<file path="src/rtl/round_sequencer.sv">
// round_sequencer: poker hand sequencer with card req/ack dealing and chip/pot settlement; `define DUP_REJECT_EN drops repeated cards
module round_sequencer #(
  parameter logic [7:0] START_CHIPS = 8'd100,
  parameter logic [7:0] BET_UNIT    = 8'd5
) (
  input  logic       clk,
  input  logic       rst_n,
  input  logic       i_advance,
  input  logic       i_bet,
  input  logic       i_cashout_sw,
  input  logic       i_win_in,
  input  logic       i_card_ack,
  input  logic [3:0] i_card_in,
  output logic       o_card_req,
  output logic       o_card_we,
  output logic [2:0] o_card_idx,
  output logic [3:0] o_card_data,
  output logic [2:0] o_round,
  output logic       o_cashed_out,
  output logic       o_busy,
  output logic [7:0] o_chips,
  output logic [7:0] o_pot,
  output logic       o_broke
);
  typedef enum logic [2:0] {PREFLOP = 3'd0, FLOP, TURN, RIVER, TALLY, CASHOUT} state_t;
  state_t     r_state, w_state;
  logic [7:0] r_chips, w_chips, r_pot, w_pot, w_chips_b, w_pot_b, w_settle;
  logic [9:0] w_sum;
  logic [2:0] r_slot, w_slot, r_idx, w_idx;
  logic [1:0] r_left, w_left, w_cnt;
  logic [3:0] r_data, w_data;
  logic       r_req, w_req, r_we, w_we, r_broke, w_broke;
  logic       w_acc, w_dup, w_wr, w_busy, w_play, w_bet_ok, w_adv, w_new;
`ifdef DUP_REJECT_EN
  logic [15:0] r_seen, w_seen;
  assign w_dup = r_seen[i_card_in];
`else
  assign w_dup = 1'b0;
`endif
  assign w_acc    = i_card_ack & r_req;
  assign w_wr     = w_acc & ~w_dup;
  assign w_busy   = r_left != 2'd0;
  assign w_play   = (r_state != TALLY) && (r_state != CASHOUT);
  assign w_bet_ok = i_bet & w_play & ~w_busy & (r_chips >= BET_UNIT);
  assign w_chips_b = w_bet_ok ? r_chips - BET_UNIT : r_chips;
  assign w_pot_b   = w_bet_ok ? r_pot + BET_UNIT : r_pot;
  // bet lands first, so a same-cycle bet on RIVER->TALLY is part of the settled pot
  assign w_sum    = {2'b0, w_chips_b} + {1'b0, w_pot_b, 1'b0};
  assign w_settle = i_win_in ? (|w_sum[9:8] ? 8'hFF : w_sum[7:0]) : w_chips_b;
  assign w_adv    = i_advance & ~w_busy & (r_state != CASHOUT);
  assign w_new    = ((r_state == TALLY) & w_adv & ~i_cashout_sw) | ((r_state == CASHOUT) & ~i_cashout_sw);
  assign w_cnt    = (r_state == PREFLOP) ? 2'd3 : (r_state == RIVER) ? 2'd0 : 2'd1;
  always_comb begin
    w_state = r_state;
    w_chips = w_chips_b;
    w_pot   = w_pot_b;
    w_broke = r_broke;
    w_slot  = w_wr ? r_slot + 3'd1 : r_slot;
    w_left  = w_wr ? r_left - 2'd1 : r_left;
    w_req   = w_busy & ~w_acc;
    w_we    = w_wr;
    w_idx   = w_wr ? r_slot : r_idx;
    w_data  = w_wr ? i_card_in : r_data;
`ifdef DUP_REJECT_EN
    w_seen  = w_wr ? r_seen | (16'd1 << i_card_in) : r_seen;
`endif
    if (w_adv && w_play) begin
      w_state = state_t'(r_state + 3'd1);
      w_left  = w_cnt;
      if (r_state == RIVER) begin
        w_chips = w_settle;
        w_pot   = 8'd0;
        w_broke = w_settle == 8'd0;
      end
    end
    if (w_adv && (r_state == TALLY) && i_cashout_sw)
      w_state = CASHOUT;
    if (w_new) begin
      w_state = PREFLOP;
      w_slot  = 3'd0;
      w_left  = 2'd2;
      w_pot   = 8'd0;
      w_broke = 1'b0;
`ifdef DUP_REJECT_EN
      w_seen  = 16'd0;
`endif
    end
  end
  always_ff @(posedge clk or negedge rst_n) begin
    if (!rst_n) begin
      r_state <= PREFLOP;
      r_chips <= START_CHIPS;
      r_pot   <= 8'd0;
      r_broke <= 1'b0;
      r_slot  <= 3'd0;
      r_left  <= 2'd2;
      r_req   <= 1'b0;
      r_we    <= 1'b0;
      r_idx   <= 3'd0;
      r_data  <= 4'd0;
`ifdef DUP_REJECT_EN
      r_seen  <= 16'd0;
`endif
    end else begin
      r_state <= w_state;
      r_chips <= w_chips;
      r_pot   <= w_pot;
      r_broke <= w_broke;
      r_slot  <= w_slot;
      r_left  <= w_left;
      r_req   <= w_req;
      r_we    <= w_we;
      r_idx   <= w_idx;
      r_data  <= w_data;
`ifdef DUP_REJECT_EN
      r_seen  <= w_seen;
`endif
    end
  end
  assign o_card_req   = r_req;
  assign o_card_we    = r_we;
  assign o_card_idx   = r_idx;
  assign o_card_data  = r_data;
  assign o_round      = (r_state == CASHOUT) ? 3'd4 : r_state;
  assign o_cashed_out = r_state == CASHOUT;
  assign o_busy       = w_busy;
  assign o_chips      = r_chips;
  assign o_pot        = r_pot;
  assign o_broke      = r_broke;
endmodule
</file>
<file path="config.mk">
export PLATFORM = asap7
export DESIGN_NAME = round_sequencer
export DESIGN_NICKNAME = d
export VERILOG_FILES = /design/src/rtl/round_sequencer.sv
export SDC_FILE = /design/constraint.sdc
export NUM_CORES = 1
export LEC_CHECK = 0
export BUFFER_PORTS_ARGS = -buffer_cell BUFx2_ASAP7_75t_R
export CAP_MARGIN = 15
export CORE_UTILIZATION = 49
export CORNER = TC
export CTS_CLUSTER_DIAMETER = 20
export DETAILED_ROUTE_END_ITERATION = 12
export PLACE_DENSITY = 0.73
export SLEW_MARGIN = 5
export SYNTH_ARGS = -nofsm -noshare
export SYNTH_HDL_FRONTEND = slang
export SYNTH_SLANG_ARGS = --single-unit
export TNS_END_PERCENT = 30
</file>
<file path="constraint.sdc">
# times in ps, capacitances in fF
create_clock -name clk -period 567 [get_ports clk]
set_input_delay 85.05 -clock clk [delete_from_list [all_inputs] [get_ports clk]]
set_output_delay 85.05 -clock clk [all_outputs]
set_load 0.5 [all_outputs]
</file>
==> results by group <==
Critical path
  – CP required: 604 ps
  – Maximum cell stage delay along the critical path: 91 ps
  – Category of cells accounting for the largest share of critical-path delay: compound AO/OA/AOI/OAI gates
  – Buffers and inverters on the worst path: 2
  – Worst setup path class: reg2reg
  – Worst flop-to-flop path startpoint: o_chips[2]
  – Cell at the slowest stage of the critical path: DFFASRHQNx1_ASAP7_75t_R
  – Slack of the worst reg-to-reg path: 35 ps
  – Critical Path Stages: 14
  – Arrival @ worst endpoint: 569 ps
  – Cell-by-cell trace of the critical path: AOI21x1, OR3x1, BUFx3, AND3x1, NOR2x1, INVx1, FAx1, OA21x2, OR3x1, OA211x2, OA21x2, OR5x1, AOI221x1, AO21x2
  – Kind of start point of the critical path: register
  – CP endpoint kind: register
  – Endpoint of the most critical register-to-register path: o_broke
  – Maximum fanout encountered on the critical timing path: 10
  – Worst r2r path cells: 14

Logic synthesis
  – Largest cells by area after synthesis: DFFASRHQNx1_ASAP7_75t_R (31%), AND3x1_ASAP7_75t_R (8.7%), NAND2x1_ASAP7_75t_R (4.4%)
  – Area of the mapped netlist: 41.5 um2
  – Number of distinct library cell variants in the gate-level netlist after synthesis: 41
  – Gate count after technology mapping: 318
  – Area leader, netlist: DFFASRHQNx1_ASAP7_75t_R
  – Share of Yosys cell area claimed by the top area cell type: 0.311
  – Mean area per synthesized cell: around 0.13 um2
  – Warnings from Yosys: 1
  – Share of the yosys chip area belonging to registers: 0.311
  – Post-synthesis sequential element count: 34
  – Most common flop cell mapped by yosys: DFFASRHQNx1_ASAP7_75t_R
  – FFs w/ async S/R, synth: 1.00

Layout
  – Final design utilization: 0.588
  – Area grow syn2layout: 15.3%
  – Final net count: 402
  – Diodes inserted: 0
  – Number of inserted filler cells in the final layout: 465
  – Share of post-route cells with drive strength above 1: 0.330

Detailed routing
  – Routed len/inst: 1.91 um
  – Detailed-route vias per instance: roughly 7.2
  – M4 routed wirelength: about 97 um
  – Count of routing violations after the opening detailed-route iteration: 67
  – Number of remaining DRC errors: 0
  – Post-detailed-route count of antenna-violating nets: 0
  – M3 routed wirelength: 414 um
  – Via count of the routed design: 3271
  – Total routed wire length on the M2 layer: 336 um
  – Drt pass-1 iters: 4
  – Top Layer Used: M5
  – Total Routed Length: 874 um

Floorplanning
  – Core area: about 81 um2
  – Initial core utilization: 0.510
  – Number of primary I/O pins: 42
  – Floorplan row count: 33
  – Die outline width: ~11 um
  – Die height: 11.2 um
  – Die ar.: 125 um2

STA
  – Final Setup Violations: 0
  – Clock Skews: 6.08 ps
  – Share of the clock period used by the worst path: 0.938
  – Setup repair after global routing missed its margin: no
  – Count of final hold-check violations: 0
  – Final min period: 532 ps
  – Final worst-path setup slack: 35.0 ps
  – Relative slew slack: 0.502
  – Smallest hold slack: 49.9 ps
  – Setup TNS Final: 0 ps
  – Maximum clock rate: 1880 MHz
  – Transition time at the pin with the least slew margin: around 160 ps
  – Final Max Tran Viols: 0

Placed design
  – Sum of net half-perimeters after detailed placement: 700 um
  – Placement Setup Slack: 42.9 ps
  – Number of buffers added on ports: 41
  – Placer congestion estimate: 0.592

Clock tree
  – Post-CTS clock slew at the launch and capture registers of the worst setup and hold paths: 36 ps
  – Deepest level of the CTS H-tree: 2
  – Clock network latency to the later pin of the worst-skew pair: around 55 ps
  – Hold buffer count at cts: 0
  – Cell chosen for the clock root: BUFx2_ASAP7_75t_R
  – Number of buffers inserted to repair setup after CTS: 0
  – Clock tree sinks: 34
  – CTS tree: done
  – Post-cts resize count: 0
  – Worst-case clock buffer depth: 2
  – Number of CTS-inserted buffers: 5

Pwr
  – Leakage: 32.6 nW
  – Max rail drop VDD: 3110 uV
  – Power density relative to cell area: 13600 nW/um2

GRT
  – Global-route usage over all layers: 0.0870
  – Wire length of the first global-routing pass: about 1400 um
  – Maximum number of pins on one net before global-route repair: 35
  – Sum of overflow across all layers after global routing: 0
  – Vias in the first global route: 2924

Hold path
  – Worst Hold Class: in2async

Job
  – Max-cap violations: 0

Run status
  – Run status: completed
## cells in the mapped netlist (all sizes together) (3+ instances only)
| master | instances |
|---|---|
| AND3 | 41 |
| INV | 38 |
| DFFASRHQN | 34 |
| NAND2 | 21 |
| AO21 | 20 |
| BUF | 15 |
| OR3 | 14 |
| AND2 | 13 |
| OA21 | 13 |
| OA211 | 12 |
| XNOR2 | 12 |
| NOR2 | 10 |
| OAI21 | 9 |
| OR4 | 9 |
| AOI21 | 7 |
| OR2 | 7 |
| AND4 | 5 |
| AO221 | 4 |
| AO31 | 4 |
| NAND3 | 4 |
| AO211 | 3 |
| AOI211 | 3 |
| AOI22 | 3 |
| OA31 | 3 |
## metal layers
metal,GRT usage,up-vias
M4,0.0240,38
M5,0.0216,0
M2,0.211,1747
M7,0,-
M6,0,0
M3,0.168,255
M1,-,1231
## cells by family (layout without fill, tap and decap cells)
logic type               count (synthesis)  in the layout  share of synthesized area
other                                    1             34                    0.00106
adder cells (fa/ha/maj)                  2              2                    0.00809
flip-flops                              34             34                      0.311
buffers and inverters                   53             93                     0.0746
AND/OR/NAND/NOR                        130            130                      0.293
AO/OA/AOI/OAI                           85             85                      0.262
XOR/XNOR                                13             13                     0.0510
## stage by stage
stage | total power [mW] | cells | area [um2]
4_1_cts | 0.650 | 457 | 47.8
3_3_place_gp | 0.599 | 449 | 46.9
6_report | 0.651 | 457 | 47.8
3_5_place_dp | 0.602 | 449 | 46.9
2_1_floorplan | 0.534 | 351 | 42.9
5_1_grt | 0.676 | 457 | 47.8
## final cells by class
class | instances | area [um2] | area share
Timing Repair Buffer | 47 | 3.51 | 0.0735
Inverter | 38 | 1.71 | 0.0357
Multi-Input combinational cell | 230 | 25.4 | 0.532
Clock buffer | 7 | 0.744 | 0.0156
Tap cell | 66 | 1.92 | 0.0403
Clock inverter | 1 | 0.0875 | 0.00183
Sequential cell | 34 | 12.9 | 0.270
Tie cell | 34 | 1.49 | 0.0311
## layout by cell type, fill, tap and decap left out, types with 2 or more instances in the layout
cell type	synthesis	layout
OR3x1_ASAP7_75t_R	14	14
NAND3x1_ASAP7_75t_R	4	4
AO21x1_ASAP7_75t_R	16	16
AOI211x1_ASAP7_75t_R	3	3
NOR3x1_ASAP7_75t_R	2	2
AOI21x1_ASAP7_75t_R	7	7
AO21x2_ASAP7_75t_R	4	4
TIEHIx1_ASAP7_75t_R	1	34
AO211x2_ASAP7_75t_R	3	3
OR5x1_ASAP7_75t_R	2	2
OAI21x1_ASAP7_75t_R	9	9
INVx1_ASAP7_75t_R	36	36
OA21x2_ASAP7_75t_R	13	13
NAND2x1_ASAP7_75t_R	21	21
AND4x1_ASAP7_75t_R	5	5
AOI22x1_ASAP7_75t_R	3	3
OA31x2_ASAP7_75t_R	3	3
BUFx2_ASAP7_75t_R	7	46
OR2x2_ASAP7_75t_R	7	7
DFFASRHQNx1_ASAP7_75t_R	34	34
AND5x1_ASAP7_75t_R	2	2
AO31x2_ASAP7_75t_R	4	4
AND3x1_ASAP7_75t_R	41	41
OR4x1_ASAP7_75t_R	9	9
XNOR2x2_ASAP7_75t_R	10	10
AO22x1_ASAP7_75t_R	2	2
NOR2x1_ASAP7_75t_R	10	10
OA211x2_ASAP7_75t_R	12	12
AO221x1_ASAP7_75t_R	4	4
XNOR2x1_ASAP7_75t_R	2	2
AND2x2_ASAP7_75t_R	13	13
BUFx3_ASAP7_75t_R	4	6
## power by group
part	leakage, nW	total (mW)	internal, mW	switching [mW]
sequential	5.79	0.158	0.117	0.0414
clock	0.989	0.0481	0.0230	0.0251
combinational	25.8	0.445	0.218	0.227
total	32.6	0.651	0.357	0.294
## worst max path at each step
| stage | to | startpoint | slack (ps) |
|---|---|---|---|
| 2_1_floorplan | o_broke | i_bet | 54 |
| 3_3_place_gp | o_broke | i_bet | 46 |
| 3_5_place_dp | o_broke | i_bet | 43 |
| 4_1_cts | o_broke | o_chips[2] | 40 |
| 5_1_grt | o_broke | o_chips[2] | 20 |
| 6_report | o_broke | o_chips[2] | 35 |
## sequential cells by signal, summed over array words and instances (netlist names)
signal / count
o_broke: 1
o_card_data: 4
o_card_idx: 3
o_card_req: 1
o_card_we: 1
o_chips: 8
o_pot: 8
r_left: 2
r_slot: 3
r_state: 3
Power figures use the tool's default switching activity.
